==> src/rtl/srl_delay_pkg.sv <==
// Shared constants and helpers for the SRL-based programmable delay line.
// The delay D is counted in accepted stream samples and lives in 1..32,
// the depth of one SRLC32E per data bit.
package srl_delay_pkg;

    // Physical depth of each SRL bit-lane.
    localparam int SRL_DEPTH = 32;

    // Tap address width of an SRLC32E (selects one of 32 taps).
    localparam int ADDR_W = 5;

    // Width of the delay register and of the history counter.
    localparam int DELAY_W = 6;

    // Legal range of the programmable delay.
    localparam logic [DELAY_W-1:0] DELAY_MIN = 6'd1;
    localparam logic [DELAY_W-1:0] DELAY_MAX = 6'd32;

    // The history counter saturates once the SRL is completely full.
    localparam logic [DELAY_W-1:0] FILL_MAX = 6'd32;

    // Controller view of the SRL history. It is not separately stored:
    // it is derived from fill_cnt against the active delay.
    //   ST_FILL : fewer than D valid samples held, inputs produce no output
    //   ST_RUN  : at least D valid samples held, one output per input
    typedef enum logic {
        ST_FILL = 1'b0,
        ST_RUN  = 1'b1
    } fill_state_e;

    // True when a requested delay can be programmed.
    function automatic logic delay_legal(input logic [DELAY_W-1:0] d);
        return (d >= DELAY_MIN) && (d <= DELAY_MAX);
    endfunction

endpackage

==> src/rtl/srlvec.sv <==
// Vectorized SRL delay line: one 32-deep shift register per data bit,
// shifting on ce, with a combinational read tap selected by a.
// Tap 0 is the most recently shifted-in sample, tap n is n samples older.
// Contents are deliberately not reset; the controller decides which
// taps hold meaningful history.
module srlvec
    import srl_delay_pkg::*;
#(
    parameter int NBITS = 8
) (
    input  logic              clk,
    input  logic              ce,
    input  logic [ADDR_W-1:0] a,
    input  logic [NBITS-1:0]  d,
    output logic [NBITS-1:0]  q
);

    for (genvar i = 0; i < NBITS; i++) begin : g_lane
        logic [SRL_DEPTH-1:0] sr;

        // Shift one bit-lane by one position on every enabled clock.
        always_ff @(posedge clk) begin
            if (ce) begin
                sr <= {sr[SRL_DEPTH-2:0], d[i]};
            end
        end

        assign q[i] = sr[a];
    end

endmodule

==> src/rtl/srl_delay_ctrl.sv <==
// Stream controller for the SRL delay line. The SRL shifts once per
// accepted input sample, so the delay is measured in samples, not clocks.
// A saturating history counter suppresses output until D valid samples
// are present; after that each accepted sample emits the sample accepted
// D samples earlier, through a registered output stage.
//
// Handshake rule for both streams: a transfer happens on a rising clock
// edge where valid and ready are both high. valid, once high, holds with
// its data stable until that transfer. The input side is ready whenever the
// output register is empty or is being drained in the same cycle, so a
// stalled consumer freezes the SRL and the history counter.
module srl_delay_ctrl
    import srl_delay_pkg::*;
#(
    parameter int NBITS = 8
) (
    input  logic               clk,
    input  logic               rst_n,

    input  logic               in_valid,
    output logic               in_ready,
    input  logic [NBITS-1:0]   in_data,

    output logic               out_valid,
    input  logic               out_ready,
    output logic [NBITS-1:0]   out_data,

    input  logic               cfg_valid,
    output logic               cfg_ready,
    input  logic [DELAY_W-1:0] cfg_delay,
    input  logic               cfg_flush,
    output logic               cfg_err,

    output logic [DELAY_W-1:0] cur_delay,
    output logic               filled
);

    // Number of valid samples held in the SRL, saturating at its depth.
    logic [DELAY_W-1:0] fill_cnt;
    logic [DELAY_W-1:0] fill_next;

    logic               acc;
    logic               qualify;
    logic               cfg_legal;
    logic               cfg_apply;
    logic               cfg_reject;
    logic [ADDR_W-1:0]  tap_addr;
    logic [NBITS-1:0]   srl_q;
    fill_state_e        state;

    // Input side stalls only while a pending output is not being taken.
    assign in_ready = !out_valid || out_ready;
    assign acc      = in_valid && in_ready;

    // Configuration is accepted every cycle; illegal requests are flagged.
    assign cfg_ready  = 1'b1;
    assign cfg_legal  = delay_legal(cfg_delay);
    assign cfg_apply  = cfg_valid && cfg_legal;
    assign cfg_reject = cfg_valid && !cfg_legal;

    // FILL/RUN is a pure function of the history count and the delay.
    // Both are the pre-edge values, so a sample accepted in the same cycle
    // as a reconfiguration is decided by the old delay and old count.
    assign filled  = (fill_cnt >= cur_delay);
    assign state   = filled ? ST_RUN : ST_FILL;
    assign qualify = acc && (state == ST_RUN);

    // Tap D-1 before the shift holds the sample accepted D samples ago.
    // cur_delay never drops below 1, so this never underflows.
    assign tap_addr = ADDR_W'(cur_delay - DELAY_MIN);

    srlvec #(
        .NBITS (NBITS)
    ) u_srl (
        .clk (clk),
        .ce  (acc),
        .a   (tap_addr),
        .d   (in_data),
        .q   (srl_q)
    );

    // Next history count: grow per accepted sample, saturate at SRL depth;
    // a legal flush restarts history, keeping a sample accepted alongside it.
    always_comb begin
        fill_next = fill_cnt;
        if (acc && (fill_cnt < FILL_MAX)) begin
            fill_next = fill_cnt + 6'd1;
        end
        if (cfg_apply && cfg_flush) begin
            fill_next = acc ? 6'd1 : 6'd0;
        end
    end

    // History counter register.
    always_ff @(posedge clk or negedge rst_n) begin
        if (!rst_n) begin
            fill_cnt <= '0;
        end else begin
            fill_cnt <= fill_next;
        end
    end

    // Active delay register and one-cycle rejection pulse for bad requests.
    always_ff @(posedge clk or negedge rst_n) begin
        if (!rst_n) begin
            cur_delay <= DELAY_MIN;
            cfg_err   <= 1'b0;
        end else begin
            if (cfg_apply) begin
                cur_delay <= cfg_delay;
            end
            cfg_err <= cfg_reject;
        end
    end

    // Output register: load the delayed sample on a qualifying accept,
    // otherwise drop valid once the consumer has taken the word. A pending
    // word is only replaced when the consumer takes it, since acc implies
    // in_ready, which implies the register is empty or draining.
    always_ff @(posedge clk or negedge rst_n) begin
        if (!rst_n) begin
            out_valid <= 1'b0;
            out_data  <= '0;
        end else begin
            if (qualify) begin
                out_valid <= 1'b1;
                out_data  <= srl_q;
            end else if (out_valid && out_ready) begin
                out_valid <= 1'b0;
            end
        end
    end

endmodule

==> config.mk <==
export PLATFORM = asap7
export DESIGN_NAME = srl_delay_ctrl
export DESIGN_NICKNAME = d
export VERILOG_FILES = /design/src/rtl/srl_delay_pkg.sv /design/src/rtl/srlvec.sv /design/src/rtl/srl_delay_ctrl.sv
export SDC_FILE = /design/constraint.sdc
export NUM_CORES = 1
export LEC_CHECK = 0
export BUFFER_PORTS_ARGS = -buffer_cell BUFx2_ASAP7_75t_R
export CORE_MARGIN = 2
export CORE_UTILIZATION = 40
export CORNER = TC
export CTS_CLUSTER_DIAMETER = 5
export CTS_CLUSTER_SIZE = 25
export DETAILED_ROUTE_END_ITERATION = 6
export GPL_TIMING_DRIVEN = 0
export PLACE_DENSITY_LB_ADDON = 0.12
export RECOVER_POWER = 50
export SLEW_MARGIN = 10
export SYNTH_ARGS = -nofsm -noshare
export SYNTH_HDL_FRONTEND = slang
export SYNTH_SLANG_ARGS = --single-unit
==> constraint.sdc <==
# times in ps, capacitances in fF
create_clock -name clk -period 910 [get_ports clk]
set_clock_uncertainty 15 [all_clocks]
set_input_delay 0 -clock clk [delete_from_list [all_inputs] [get_ports clk]]
set_output_delay 0 -clock clk [all_outputs]
set_load 0.5 [all_outputs]
==> asap7_excerpts/config.mk <==
# Some lines of asap7/config.mk
# The design's config.mk overrides what is set with ?=.
export DONT_USE_CELLS          = *x1p*_ASAP7* *xp*_ASAP7*
export DONT_USE_CELLS          += SDF* ICG*
export MIN_ROUTING_LAYER       ?= M2
export MIN_CLK_ROUTING_LAYER   ?= M4
export MAX_ROUTING_LAYER       ?= M7
==> asap7_excerpts/tech.lef <==
# Some lines of asap7/lef/asap7_tech_1x_201209.lef
LAYER M1
  TYPE ROUTING ;
  DIRECTION VERTICAL ;
  PITCH 0.036 ;
  WIDTH 0.018 ;
END M1
LAYER M2
  TYPE ROUTING ;
  DIRECTION HORIZONTAL ;
  WIDTH 0.018 ;
  PITCH 0.045 0.036 ;
END M2
LAYER M3
  TYPE ROUTING ;
  DIRECTION VERTICAL ;
  PITCH 0.036 ;
  WIDTH 0.018 ;
END M3
LAYER M4
  TYPE ROUTING ;
  DIRECTION HORIZONTAL ;
  PITCH 0.048 ;
  WIDTH 0.024 ;
END M4
LAYER M5
  TYPE ROUTING ;
  DIRECTION VERTICAL ;
  PITCH 0.048 ;
  WIDTH 0.024 ;
END M5
LAYER M6
  TYPE ROUTING ;
  DIRECTION HORIZONTAL ;
  PITCH 0.064 ;
  WIDTH 0.032 ;
END M6
LAYER M7
  TYPE ROUTING ;
  DIRECTION VERTICAL ;
  PITCH 0.064 ;
  WIDTH 0.032 ;
  TYPE ROUTING ;
  DIRECTION VERTICAL ;
END M7
# Some lines of asap7/lef/asap7sc7p5t_28_R_1x_220121a.lef
SITE asap7sc7p5t
  CLASS CORE ;
  SIZE 0.054 BY 0.270 ;
END asap7sc7p5t
==> asap7_excerpts/setRC.tcl <==
# Some lines of asap7/setRC.tcl
# kohm/um and fF/um, for estimates until the routed wires are extracted.
set_layer_rc -layer M2 -resistance 4.62311E-02 -capacitance 1.84542E-01
set_layer_rc -layer M3 -resistance 3.63251E-02 -capacitance 1.53955E-01
set_layer_rc -layer M4 -resistance 2.03083E-02 -capacitance 1.89434E-01
set_layer_rc -layer M5 -resistance 1.93005E-02 -capacitance 1.71593E-01
set_layer_rc -layer M6 -resistance 1.18619E-02 -capacitance 1.76146E-01
set_layer_rc -layer M7 -resistance 1.25311E-02 -capacitance 1.47030E-01
set_wire_rc -signal -resistance 3.23151E-02 -capacitance 1.73323E-01
set_wire_rc -clock -resistance 5.13971E-02 -capacitance 1.44549E-01
==> asap7_excerpts/cells.lib <==
/* An excerpt, not the whole library; the values are those that the flow read. It holds, for a
   selection of cell families, the type with the most total area after synthesis (run 1). It also
   covers part of the worst setup path after layout (run 1). Some of that path's arcs have their
   delay table, in full. Of an arc's conditions, only those that set its delay on the path are kept.
   Further tables are examples, with their first few index points only. All files have the units and
   conditions of the first. Other cells, attributes and tables are omitted. */
/* asap7/lib/NLDM/asap7sc7p5t_INVBUF_RVT_TT_nldm_220122.lib.gz */
library (asap7sc7p5t_INVBUF_RVT_TT_nldm_211120) {
  delay_model : table_lookup;
  capacitive_load_unit (1,ff);
  leakage_power_unit : "1pW";
  time_unit : "1ps";
  voltage_unit : "1V";
  nom_temperature : 25;
  nom_voltage : 0.7;
  operating_conditions (PVT_0P7V_25C) {
    process : 1;
    temperature : 25;
    voltage : 0.7;
  }
  lu_table_template (delay_template_7x7_x1) {
    variable_1 : input_net_transition;
    variable_2 : total_output_net_capacitance;
  }
  cell (BUFx2_ASAP7_75t_R) {
    area : 0.0729;
    pin (Y) {
      direction : output;
      function : "A";
      timing () {
        related_pin : "A";
        timing_sense : positive_unate;
        timing_type : combinational;
        cell_rise (delay_template_7x7_x1) {
          index_1 ("5, 10, 20, 40, 80, 160, 320");
          index_2 ("1.44, 2.88, 5.76, 11.52, 23.04, 46.08, 92.16");
          values ( \
            "17.1391, 20.4947, 26.5415, 38.1179, 60.9729, 106.576, 197.685", \
            "18.9382, 22.2233, 28.3809, 39.8884, 62.7182, 108.327, 199.436", \
            "22.2077, 25.515, 31.5351, 43.0399, 65.9169, 111.526, 202.637", \
            "27.6291, 31.04, 37.1229, 48.6769, 71.4952, 117.088, 208.215", \
            "34.9755, 38.488, 44.615, 56.2311, 79.1033, 124.755, 215.846", \
            "44.65, 48.4698, 54.6971, 66.3408, 89.2373, 135.164, 226.117", \
            "56.8816, 61.3067, 67.9985, 79.7046, 102.412, 148.057, 239.265" \
          );
        }
      }
    }
    pin (A) {
      direction : input;
      capacitance : 0.534279;
    }
  }
  cell (INVx1_ASAP7_75t_R) {
    area : 0.04374;
    pin (Y) {
      direction : output;
      function : "!A";
      timing () {
        related_pin : "A";
        timing_sense : negative_unate;
        timing_type : combinational;
        cell_fall (delay_template_7x7_x1) {
          index_1 ("5, 10, 20, 40, 80, 160, 320");
          index_2 ("0.72, 1.44, 2.88, 5.76, 11.52, 23.04, 46.08");
          values ( \
            "6.00518, 8.39622, 13.0781, 22.4237, 41.1426, 78.379, 153.031", \
            "7.71302, 10.1596, 14.8368, 24.1492, 42.761, 80.0613, 154.617", \
            "10.1061, 13.3743, 18.4017, 27.697, 46.399, 83.5346, 158.105", \
            "13.269, 17.8226, 24.5832, 35.049, 53.655, 90.7296, 165.181", \
            "17.3575, 23.7179, 33.1966, 47.1425, 68.0362, 105.158, 179.514", \
            "22.5185, 31.2389, 44.3655, 63.7283, 92.1292, 134.491, 208.906", \
            "28.6074, 40.4989, 58.5851, 85.3283, 124.678, 182.428, 267.697" \
          );
        }
      }
    }
    pin (A) {
      direction : input;
      capacitance : 0.619928;
    }
  }
}
/* asap7/lib/NLDM/asap7sc7p5t_OA_RVT_TT_nldm_211120.lib.gz */
library (asap7sc7p5t_OA_RVT_TT_nldm_211120) {
  lu_table_template (delay_template_7x7_x1) {
    variable_1 : input_net_transition;
    variable_2 : total_output_net_capacitance;
  }
  cell (OA21x2_ASAP7_75t_R) {
    area : 0.10206;
    leakage_power () {
      value : 177.822;
    }
    pin (Y) {
      direction : output;
      function : "(A1 * B) + (A2 * B)";
    }
    pin (A1) {
      direction : input;
      capacitance : 0.554684;
    }
    pin (A2) {
      direction : input;
      capacitance : 0.584891;
    }
    pin (B) {
      direction : input;
      capacitance : 0.572654;
    }
  }
  cell (OA222x2_ASAP7_75t_R) {
    area : 0.17496;
    pin (Y) {
      direction : output;
      function : "(A1 * B1 * C1) + (A1 * B1 * C2) + (A1 * B2 * C1) + (A1 * B2 * C2) + (A2 * B1 * C1) + (A2 * B1 * C2) + (A2 * B2 * C1) + (A2 * B2 * C2)";
      timing () {
        related_pin : "B1";
        timing_sense : positive_unate;
        timing_type : combinational;
        when : "(A1 * A2 * !B2 * !C1 * C2)";
        cell_fall (delay_template_7x7_x1) {
          index_1 ("5, 10, 20, 40, 80, 160, 320");
          index_2 ("1.44, 2.88, 5.76, 11.52, 23.04, 46.08, 92.16");
          values ( \
            "29.91, 33.8077, 40.0571, 50.6508, 70.0139, 107.671, 182.621", \
            "31.4557, 35.351, 41.602, 52.2018, 71.5635, 109.217, 184.172", \
            "34.4264, 38.3147, 44.5619, 55.1623, 74.5308, 112.192, 187.144", \
            "41.102, 44.9855, 51.2204, 61.8115, 81.2108, 118.881, 193.827", \
            "51.804, 55.8992, 62.3011, 73.0855, 92.5462, 130.237, 205.194", \
            "66.639, 71.1038, 77.9117, 89.014, 108.688, 146.633, 221.492", \
            "86.574, 91.6838, 99.1873, 110.868, 130.75, 168.599, 243.757" \
          );
        }
      }
    }
    pin (A1) {
      direction : input;
      capacitance : 0.589071;
    }
    pin (A2) {
      direction : input;
      capacitance : 0.54543;
    }
    pin (B1) {
      direction : input;
      capacitance : 0.544597;
    }
    pin (B2) {
      direction : input;
      capacitance : 0.498912;
    }
    pin (C1) {
      direction : input;
      capacitance : 0.548482;
    }
    pin (C2) {
      direction : input;
      capacitance : 0.515187;
    }
  }
}
/* asap7/lib/NLDM/asap7sc7p5t_SEQ_RVT_TT_nldm_220123.lib */
library (asap7sc7p5t_SEQ_RVT_TT_nldm_220123) {
  power_lut_template (passive_power_template_7x1) {
    variable_1 : input_transition_time;
  }
  cell (DFFHQNx1_ASAP7_75t_R) {
    area : 0.2916;
    leakage_power () {
      value : 229.737;
    }
    pin (QN) {
      direction : output;
      function : "IQN";
    }
    pin (CLK) {
      direction : input;
      capacitance : 0.474736;
      internal_power () {
        when : "(!D * !QN)";
        fall_power (passive_power_template_7x1) {
          index_1 ("5, 10");
          values ( \
            "0.573837, 0.570405" \
          );
        }
      }
    }
    pin (D) {
      direction : input;
      capacitance : 0.558822;
    }
    ff (IQN,IQNN) {
      clocked_on : "CLK";
      next_state : "!D";
    }
  }
}
/* asap7/lib/NLDM/asap7sc7p5t_SIMPLE_RVT_TT_nldm_211120.lib.gz */
library (asap7sc7p5t_SIMPLE_RVT_TT_nldm_211120) {
  cell (NAND2x1_ASAP7_75t_R) {
    area : 0.08748;
    leakage_power () {
      value : 91.2355;
    }
    pin (Y) {
      direction : output;
      function : "(!A) + (!B)";
    }
    pin (A) {
      direction : input;
      capacitance : 0.990183;
    }
    pin (B) {
      direction : input;
      capacitance : 0.990331;
    }
  }
}
# Word-level counts from Yosys, hierarchy flattened
# Index checks and enable logic that the tools add are counted.
# word_totals
regBits,278
latch_bits,0
mem_bits_rw,0
mem_bits_ro,0
inputBits,20
elab_cells,55
memories,0
# op_classes
n_addsub,2
mul,0
div,0
magnitude_cmp,5
eq_ne,0
shift,0
muxes,22
bitwise_logic,0
reduce_logical,13
# op_table
cell,count
$bmux 1 s5,8
$mux 1,12
$mux 6,2
$logic_and 1x1->1,8
$add 6x1->6 const B,1
$ge 6x1->1 const B,1
$ge 6x6->1,1
$le 6x6->1 const B,1
$lt 5x6->1 const B,1
$lt 6x6->1 const B,1
$sub 5x1->5 const B,1
$reduce_bool 2->1,2
$logic_not 1->1,2
$logic_or 1x1->1,1

# Depth between registers and ports, before layout
# Gate-level depths: netlist (run 1).
# logic_depth
word_depth,6
mapped_depth,9

# By module
# Synthesis (run 1) repeated with hierarchy kept, for this count alone.
# unflattened
cells_unflattened,1584
area_unflattened_um2,196.130
# modules_own_cells
mod,n_inst,cells_each,area_per_inst_um2,seq_area_each_um2
srlvec,1,1454,176.535,74.650
srl_delay_ctrl,1,130,19.596,8.340

# Worst setup path before layout (run 1)
# No wires, ideal clock.
# synth_timing
path_type,flip-flop to flip-flop
from,reg cur_delay[0]
to,reg out_data[6]
setup_time_ps,8.4
arrival_ps,295.4
required_ps,886.6
path_slack_ps,591.1
path_stages_with_launch,9
path_buffers,2
cell_sequence,DFFASRHQNx1 > INVx1 > BUFx2 > BUFx2 > OA211x2 > OR3x1 > AO33x2 > OR2x2 > OA21x2
# synth_between
elab_chain_cells,3
# synth_rtl
item,line_no,source
"start, declared",srl_delay_ctrl.sv:34,"output logic [DELAY_W-1:0] cur_delay,"
"start signal, assigned",srl_delay_ctrl.sv:110,cur_delay <= cfg_delay;
$sub 5x1->5 / $ge 6x6->1 (equally long branches),"srl_delay_ctrl.sv:70, srl_delay_ctrl.sv:64",
$bmux 1 s5 / $mux 1 (equally long branches),"srlvec.sv:28, srl_delay_ctrl.sv:65",
$mux 1 (implied by the code) / $logic_and 1x1->1 (equally long branches),"srlvec.sv:28, srl_delay_ctrl.sv:66",
"end signal, assigned",srl_delay_ctrl.sv:127,out_data <= srl_q;
"end, declared",srl_delay_ctrl.sv:26,"output logic [NBITS-1:0] out_data,"
# Several ways; a longest one is shown, not always the timed one. The select of a mux whose other input is x is not followed.
# A chain may end at the register's enable or synchronous reset.

# Worst setup path in the final report (run 1)
# layout_timing
from,reg cur_delay[0]
to,out filled
# layout_between
elab_chain_cells,1
# layout_rtl
item,line_no,source
$ge 6x6->1,srl_delay_ctrl.sv:64,assign filled = (fill_cnt >= cur_delay);
"end, declared",srl_delay_ctrl.sv:35,output logic filled
# No other way between the ends.

# Use of the excerpt's cells after synthesis (run 1)
# synth_cells_by_type
lib_cell,count,area_um2
DFFHQNx1,256,74.650
NAND2x1,328,28.693
OA21x2,200,20.412
BUFx2,100,7.290
INVx1,145,6.342
OA222x2,1,0.175
other types (25),442,52.823
total,1472,190.386

# Cell delays on the worst setup path of the routed design (run 1)
# With extracted wires. A load is pins plus wire; the timer also models wire resistance, so a delay can differ from the table's value at that load.
# layout_path_start
path_type,flip-flop to output port
launch_clk_at_ps,92.7
# layout_arcs
lib_cell,arc,edges,input_wire_delay_ps,input_transition_ps,fanout,load_fF,cell_delay_ps,out_arrival_ps
DFFASRHQNx1,CLK -> QN,rise -> rise,0.0,10.0,5,4.30,73.4,166.2
INVx1,A -> Y,rise -> fall,0.5,53.3,3,2.63,25.9,192.7
OA211x2,C -> Y,fall -> fall,0.2,30.2,1,0.68,43.9,236.7
OA22x2,B1 -> Y,fall -> fall,0.1,13.0,1,0.66,26.2,262.9
OA222x2,B1 -> Y,fall -> fall,0.0,10.2,1,1.03,30.4,293.3
OAI22x1,B1 -> Y,fall -> rise,0.1,12.3,10,12.09,55.9,349.3
BUFx2,A -> Y,rise -> rise,2.0,121.0,1,0.80,38.3,389.6
# layout_capture
arrival_ps,389.7
required_ps,895.0
path_slack_ps,505.3

==> impl_results.md, run 1 <==
- Status: finished clean
- RSZ-0062 raised after global routing: no
- Routed WL per cell: 3.18 um
- Remaining Overflow, GRT: 0
- Async SR Flop Fraction: 0.0791
- IO Port Bufs: 37
- Crit start category: flop
- CP required: 895 ps
- Fin nets: 1708
- Total core area: 470 um2
- CTS Root Cell: BUFx8
- First-pass GRT wire length: 8.32 mm
- Initial Utilization: 0.405
- Htree depth: 2
- Area of the mapped netlist: 190 um2
- M4 WL: 608 um
- Die X: 25.8 um
- Final WL: 5.98 mm
- PD cells: 9140 mW/mm2
- Critical path's slowest cell: DFFASRHQNx1
- Rel. slew slack: 0.619
- Drt first pass iters: 4
- FMAX: 2.47 GHz
- Post-route insts no fill: 1880
- Netlist cell types: 31
- Synth Flop Type: DFFHQNx1
- CP arrival: 390 ps
- Global Route Usage Sum: 0.104
- Clock latency on the worst-skew pair: 95 ps
- Syn-to-layout area delta: 18.3%
- Boundary Pins: 39
- Max-Cap Viols: 0
- Post-CTS setup buffers: 0
- Worst Path Max Fanout: 10
- CTS tree: built
- Final core occ: 0.479
- CP endpoint kind: output port
- Final period utilization: 0.445
- HPWL after DPL: 3.61 mm
- DR vias/cell: 7.91
- Inst Count DP: 1691
- Placer Congestion: 0.587
- DR DRC count: 0
- Die height: 25.8 um
- CTS max path bufs: 3
- ANT cells: 0
- TritonCTS Buffers: 42
- Leak: 199 nW
- Critical path class: reg -> out
- Fin Setup TNS: 0 ps
- Worst min path class: in -> reg
- Critical path, cell by cell: INVx1, OA211x2, OA22x2, OA222x2, OAI22x1, BUFx2
- DR iter-0 viols: 441
- Reg2reg setup slack: 511 ps
- Clock Pin Slew Worst Setup and Hold Paths: 11 ps
- Fill count: 2409
- Post-Syn Instances: 1472
- Largest net degree at the start of global routing: 22
- CP delay by family, top: compound AO/OA/AOI/OAI gates
- ANT nets after route: 0
- Final hold vios: 0
- Period minus WS final: 405 ps
- Worst path max stage delay: 73 ps
- Via count: 14870
- Yosys Warn Count: 1
- Worst slew pin tran: 122 ps
- Pins Over Slew Limit: 0
- Die area: 666 um2
- Vias in the first global route: 12905
- Rows: 80
- CTS sink count: 278
- Syn avg cell area: 0.129 um2
- Buf/Inv on CP: 2
- Maximum VDD drop: 0.00327 V
- Synthesized flop and latch total: 278
- M2 WL: 2.39 mm
- Commonest non-fill, non-tap cell in the layout: NAND2x1
- Setup violations, final: 0
- Share of cells above drive strength 1: 0.415
- Routed wl M3: 2.80 mm
- Sequential-to-total area share from yosys stat: 0.436
- Commonest cells after routing, fill and taps aside: 328 x NAND2x1, 256 x BUFx2, 256 x DFFHQNx1
worst reg2reg max path: stages (launching register included):
cell and delay (ps):
DFFASRHQNx1 73, INVx1 26, BUFx2 40, BUFx2 54, OA211x2 56, OR3x1 29
AO33x2 42, OR2x2 27, OA21x2 24
synth_stat cells, types with 10 or more instances:
library cell,instances,share of area
AO21x1,24,0.011
NAND2x1,328,0.15
DFFASRHQNx1,22,0.044
OR3x1,67,0.031
BUFx2,100,0.038
AO33x2,16,0.012
OR2x2,10,0.0046
AOI21x1,57,0.035
DFFHQNx1,256,0.39
NOR2x1,16,0.0074
OA21x2,200,0.11
OA211x2,131,0.080
INVx1,145,0.033
AND3x1,61,0.028
metal layers:
layer  global-route usage  part of all wire
M7                      0                 0
M5                 0.0243             0.029
M3                  0.204              0.47
M6                      0            0.0015
M2                  0.251              0.40
M4                 0.0254              0.10
logic make-up after synthesis:
group           share of synthesized area
buf+inv                            0.0819
flops                               0.436
xor+xnor                          0.00505
other cells                      0.000230
simple gates                        0.226
compound gates                      0.251
power by group:
| group | switching, mW | internal [mW] | total [mW] |
|---|---|---|---|
| clock network | 0.193 | 0.394 | 0.587 |
| registers | 0.142 | 0.680 | 0.822 |
| logic | 0.312 | 0.338 | 0.649 |
flip-flops by register name (all words and copies together) (netlist names):
name             cells
out_valid            1
cfg_err              1
fill_cnt             6
u_srl.g_lane.sr    256
out_data             8
cur_delay            6
area by class of cell:
type / count / area, um2 / share of cell area
Multi-Input combinational cell: 932 / 91.8 / 0.407
Tap cell: 160 / 4.67 / 0.0207
Clock buffer: 61 / 16.8 / 0.0745
Buffer: 115 / 9.10 / 0.0404
Tie cell: 23 / 1.01 / 0.00447
Timing Repair Buffer: 150 / 10.9 / 0.0485
Sequential cell: 278 / 83.0 / 0.368
Inverter: 146 / 6.42 / 0.0285
Clock inverter: 15 / 1.65 / 0.00731
metrics by stage:
| step | cell area (um2) | setup WS (ps) | total power [mW] | hold slack (ps) |
|---|---|---|---|---|
| 6_report | 225 | 505 | 2.06 | 12.5 |
| 2_1_floorplan | 191 | 591 | 1.35 | -41.7 |
| 5_1_grt | 225 | 494 | 2.11 | 11.3 |
| 4_1_cts | 225 | 503 | 2.06 | 8.30 |
| 3_5_place_dp | 199 | 522 | 1.46 | 7.11 |
| 3_3_place_gp | 199 | 520 | 1.46 | 6.61 |
what timing repair did:
action,CTS,global route
hold buffers,113,0
gates resized for setup,0,0
endpoints found under the hold margin,93,0
setup endpoints to repair,0,0
worst paths after layout:
path	cells after the start	to	startpoint
worst min-delay path	6	u_srl.g_lane[0].sr[24]	out_ready
worst max-delay path	6	filled	cur_delay[0]
worst min register to register	2	u_srl.g_lane[7].sr[2]	u_srl.g_lane[7].sr[1]
max in group asynchronous	10	cur_delay[5]	rst_n
worst max register to register	8	out_data[0]	cur_delay[0]
min in group asynchronous	9	cur_delay[0]	rst_n
No activity file was read; power rests on OpenSTA's default activity.
==> run 2: changes to the inputs <==
clock period = 410 ps   (was 910 ps; I/O delays follow)
==> impl_results.md, run 2 (same netlist as run 1, synthesis figures left out) <==
- Status: finished clean (unchanged)
- Maximum VDD drop: 0.00728 V (was 0.00327 V)
- Combinational fraction of design power: 0.316 (was 0.315)
- Syn-to-layout area delta: 18.4% (was 18.3%)
- Boundary Pins: 39 (unchanged)
- Via count: 14960 (was 14870)
- Critical path's slowest cell: DFFASRHQNx1 (unchanged)
- Final WL: 5.98 mm (about the same)
- DR vias/cell: 7.95 (was 7.91)
- FMAX: 2.51 GHz
- ANT cells: 0 (unchanged)
- CP endpoint kind: flop (was output port)
- CTS max path bufs: 3 (unchanged)
- Period minus WS final: 398 ps
- DR DRC count: 0 (unchanged)
- IO Port Bufs: 37 (unchanged)
- CTS sink count: 278 (unchanged)
- Leak: 200 nW (was 199 nW)
- DR iter-0 viols: 380 (was 441)
- Clock network fraction of total power: 0.285 (about the same)
- Critical path, cell by cell: INVx1, BUFx2, BUFx2, OA211x2, OR3x1, AO33x2, OR2x2, OA21x2 (was INVx1, OA211x2, OA22x2, OA222x2, OAI22x1, BUFx2)
- Max reg flops: 256 (unchanged)
- Largest regs: u_srl.g_lane.sr x256, out_data x8 (unchanged)
- Resized cells post-CTS: 0 (unchanged)
- Placed instance area: 199 um2 (unchanged)
- Reg with most FFs: u_srl.g_lane.sr (unchanged)
- Worst path max stage delay: 73 ps (about the same)
- TritonCTS Buffers: 42 (unchanged)
- Rows: 80 (unchanged)
- Drt first pass iters: 7 (was 4)
- First-pass GRT wire length: 8.32 mm (unchanged)
- Cell mode on critical path: BUFx2
- Pins Over Slew Limit: 0 (unchanged)
- Crit start category: flop (unchanged)
- Reg power frac: 0.399 (about the same)
- Commonest non-fill, non-tap cell in the layout: NAND2x1 (unchanged)
- Die area: 666 um2 (unchanged)
- CP delay by family, top: compound AO/OA/AOI/OAI gates (unchanged)
- Placer Congestion: 0.587 (unchanged)
- Total core area: 470 um2 (unchanged)
- Commonest cells after routing, fill and taps aside: 328 x NAND2x1, 256 x BUFx2, 256 x DFFHQNx1 (unchanged)
- Final hold vios: 0 (unchanged)
- Fin nets: 1710 (was 1708)
- Die height: 25.8 um (unchanged)
- Sw Share: 0.314 (about the same)
- Final instance area: 225 um2 (about the same)
- Post-route insts no fill: 1882 (was 1880)
- Fin Setup TNS: 0 ps (unchanged)
- HPWL after DPL: 3.61 mm (unchanged)
- Inst Count DP: 1691 (unchanged)
- CTS tree: built (unchanged)
- Largest net degree at the start of global routing: 22 (unchanged)
- Worst Path Max Fanout: 10 (unchanged)
- CP required: 476 ps (was 895 ps)
- Share of cells above drive strength 1: 0.416 (was 0.415)
- CTS Root Cell: BUFx8 (unchanged)
- Sw Pwr: 1.44 mW (was 0.647 mW)
- Worst slew pin tran: 122 ps (about the same)
- Setup violations, final: 0 (unchanged)
- Initial Utilization: 0.405 (unchanged)
- Remaining Overflow, GRT: 0 (unchanged)
- Global Route Usage Sum: 0.104 (unchanged)
- Max-Cap Viols: 0 (unchanged)
- Htree depth: 2 (unchanged)
- Buf/Inv on CP: 3 (was 2)
- Clock Pin Slew Worst Setup and Hold Paths: 11 ps (about the same)
- Routed WL per cell: 3.18 um (about the same)
- RSZ-0062 raised after global routing: no (unchanged)
- Critical path class: reg -> reg (was reg -> out)
- Internal: 3.14 mW (was 1.41 mW)
- Rel. slew slack: 0.620 (was 0.619)
- Final period utilization: 0.970
- CP arrival: 464 ps (was 390 ps)
- PD cells: 20300 mW/mm2 (was 9140 mW/mm2)
- ANT nets after route: 0 (unchanged)
- Clock latency on the worst-skew pair: 95 ps (about the same)
- Worst min path class: in -> reg (unchanged)
- Die X: 25.8 um (unchanged)
- Vias in the first global route: 12905 (unchanged)
-- run 2: changes by cell type in the layout (fill, tap and decap cells not counted) --
| cell | change |
|---|---|
| BUFx3 | +2 |
-- run 2: path summary, 6_finish.rpt --
| check | from | slack [ps] | cells past startpoint | to |
|---|---|---|---|---|
| setup / recovery | cur_delay[0] | 12 | 8 | out_data[0] |
| hold / removal | out_ready | 11 | 6 | u_srl.g_lane[0].sr[24] |
| setup reg to reg | cur_delay[0] | 12 | 8 | out_data[0] |
| hold reg to reg | u_srl.g_lane[7].sr[1] | 43 | 2 | u_srl.g_lane[7].sr[2] |
| max in group asynchronous | rst_n | 272 | 10 | cur_delay[5] |
| min in group asynchronous | rst_n | 18 | 9 | cur_delay[0] |
-- run 2: area by class of cell --
class,count,area [um2]
buffer,115,9.10
clock buffer,61,16.8
clock inverter,15,1.65
fill,2408,245
inverter,146,6.42
multi-input combinational,932,91.8
sequential,278,83.0
tap,160,4.67
tie,23,1.01
timing repair buffer,152,11.1
-- run 2: through the flow --
step            util  setup slack, ps  hold WS [ps]  power [mW]
6_report       0.480             12.3          11.3        4.57
3_5_place_dp   0.423             22.0          7.11        3.24
3_3_place_gp   0.423             20.2          6.61        3.23
4_1_cts        0.479             3.06          8.30        4.56
5_1_grt        0.480             7.65          11.3        4.69
2_1_floorplan      -             91.1         -41.7        2.99
-- run 2: per-layer routing --
layer  up-vias  routed length [um]  global-route usage
M2        8441                2420               0.251
M1        5351                   -                   -
M5           2                 173              0.0243
M4         142                 588              0.0254
M3        1024                2800               0.204
M7           -                   0                   0
M6           0                   1                   0
-- run 2: worst reg2reg max path, stage by stage (launching register included) --
cell and delay [ps]:
DFFASRHQNx1 73, INVx1 26, BUFx2 39, BUFx2 53
OA211x2 57, OR3x1 29, AO33x2 42, OR2x2 27
OA21x2 24
-- run 2: power by group through the flow --
stage               combinational, mW  sequential, mW  clock (mW)
floorplan                        1.18            1.81           0
global placement                 1.39            1.85           0
detailed placement               1.39            1.84           0
CTS                              1.43            1.83        1.31
global route                     1.50            1.85        1.34
finish                           1.45            1.82        1.30
-- run 2: what timing repair did --
item | 4_1_cts | 5_1_grt
setup buffers | 0 | 2
endpoints found under the hold margin | 93 | 0
setup endpoints to repair | 0 | 1
hold buffers | 113 | 0
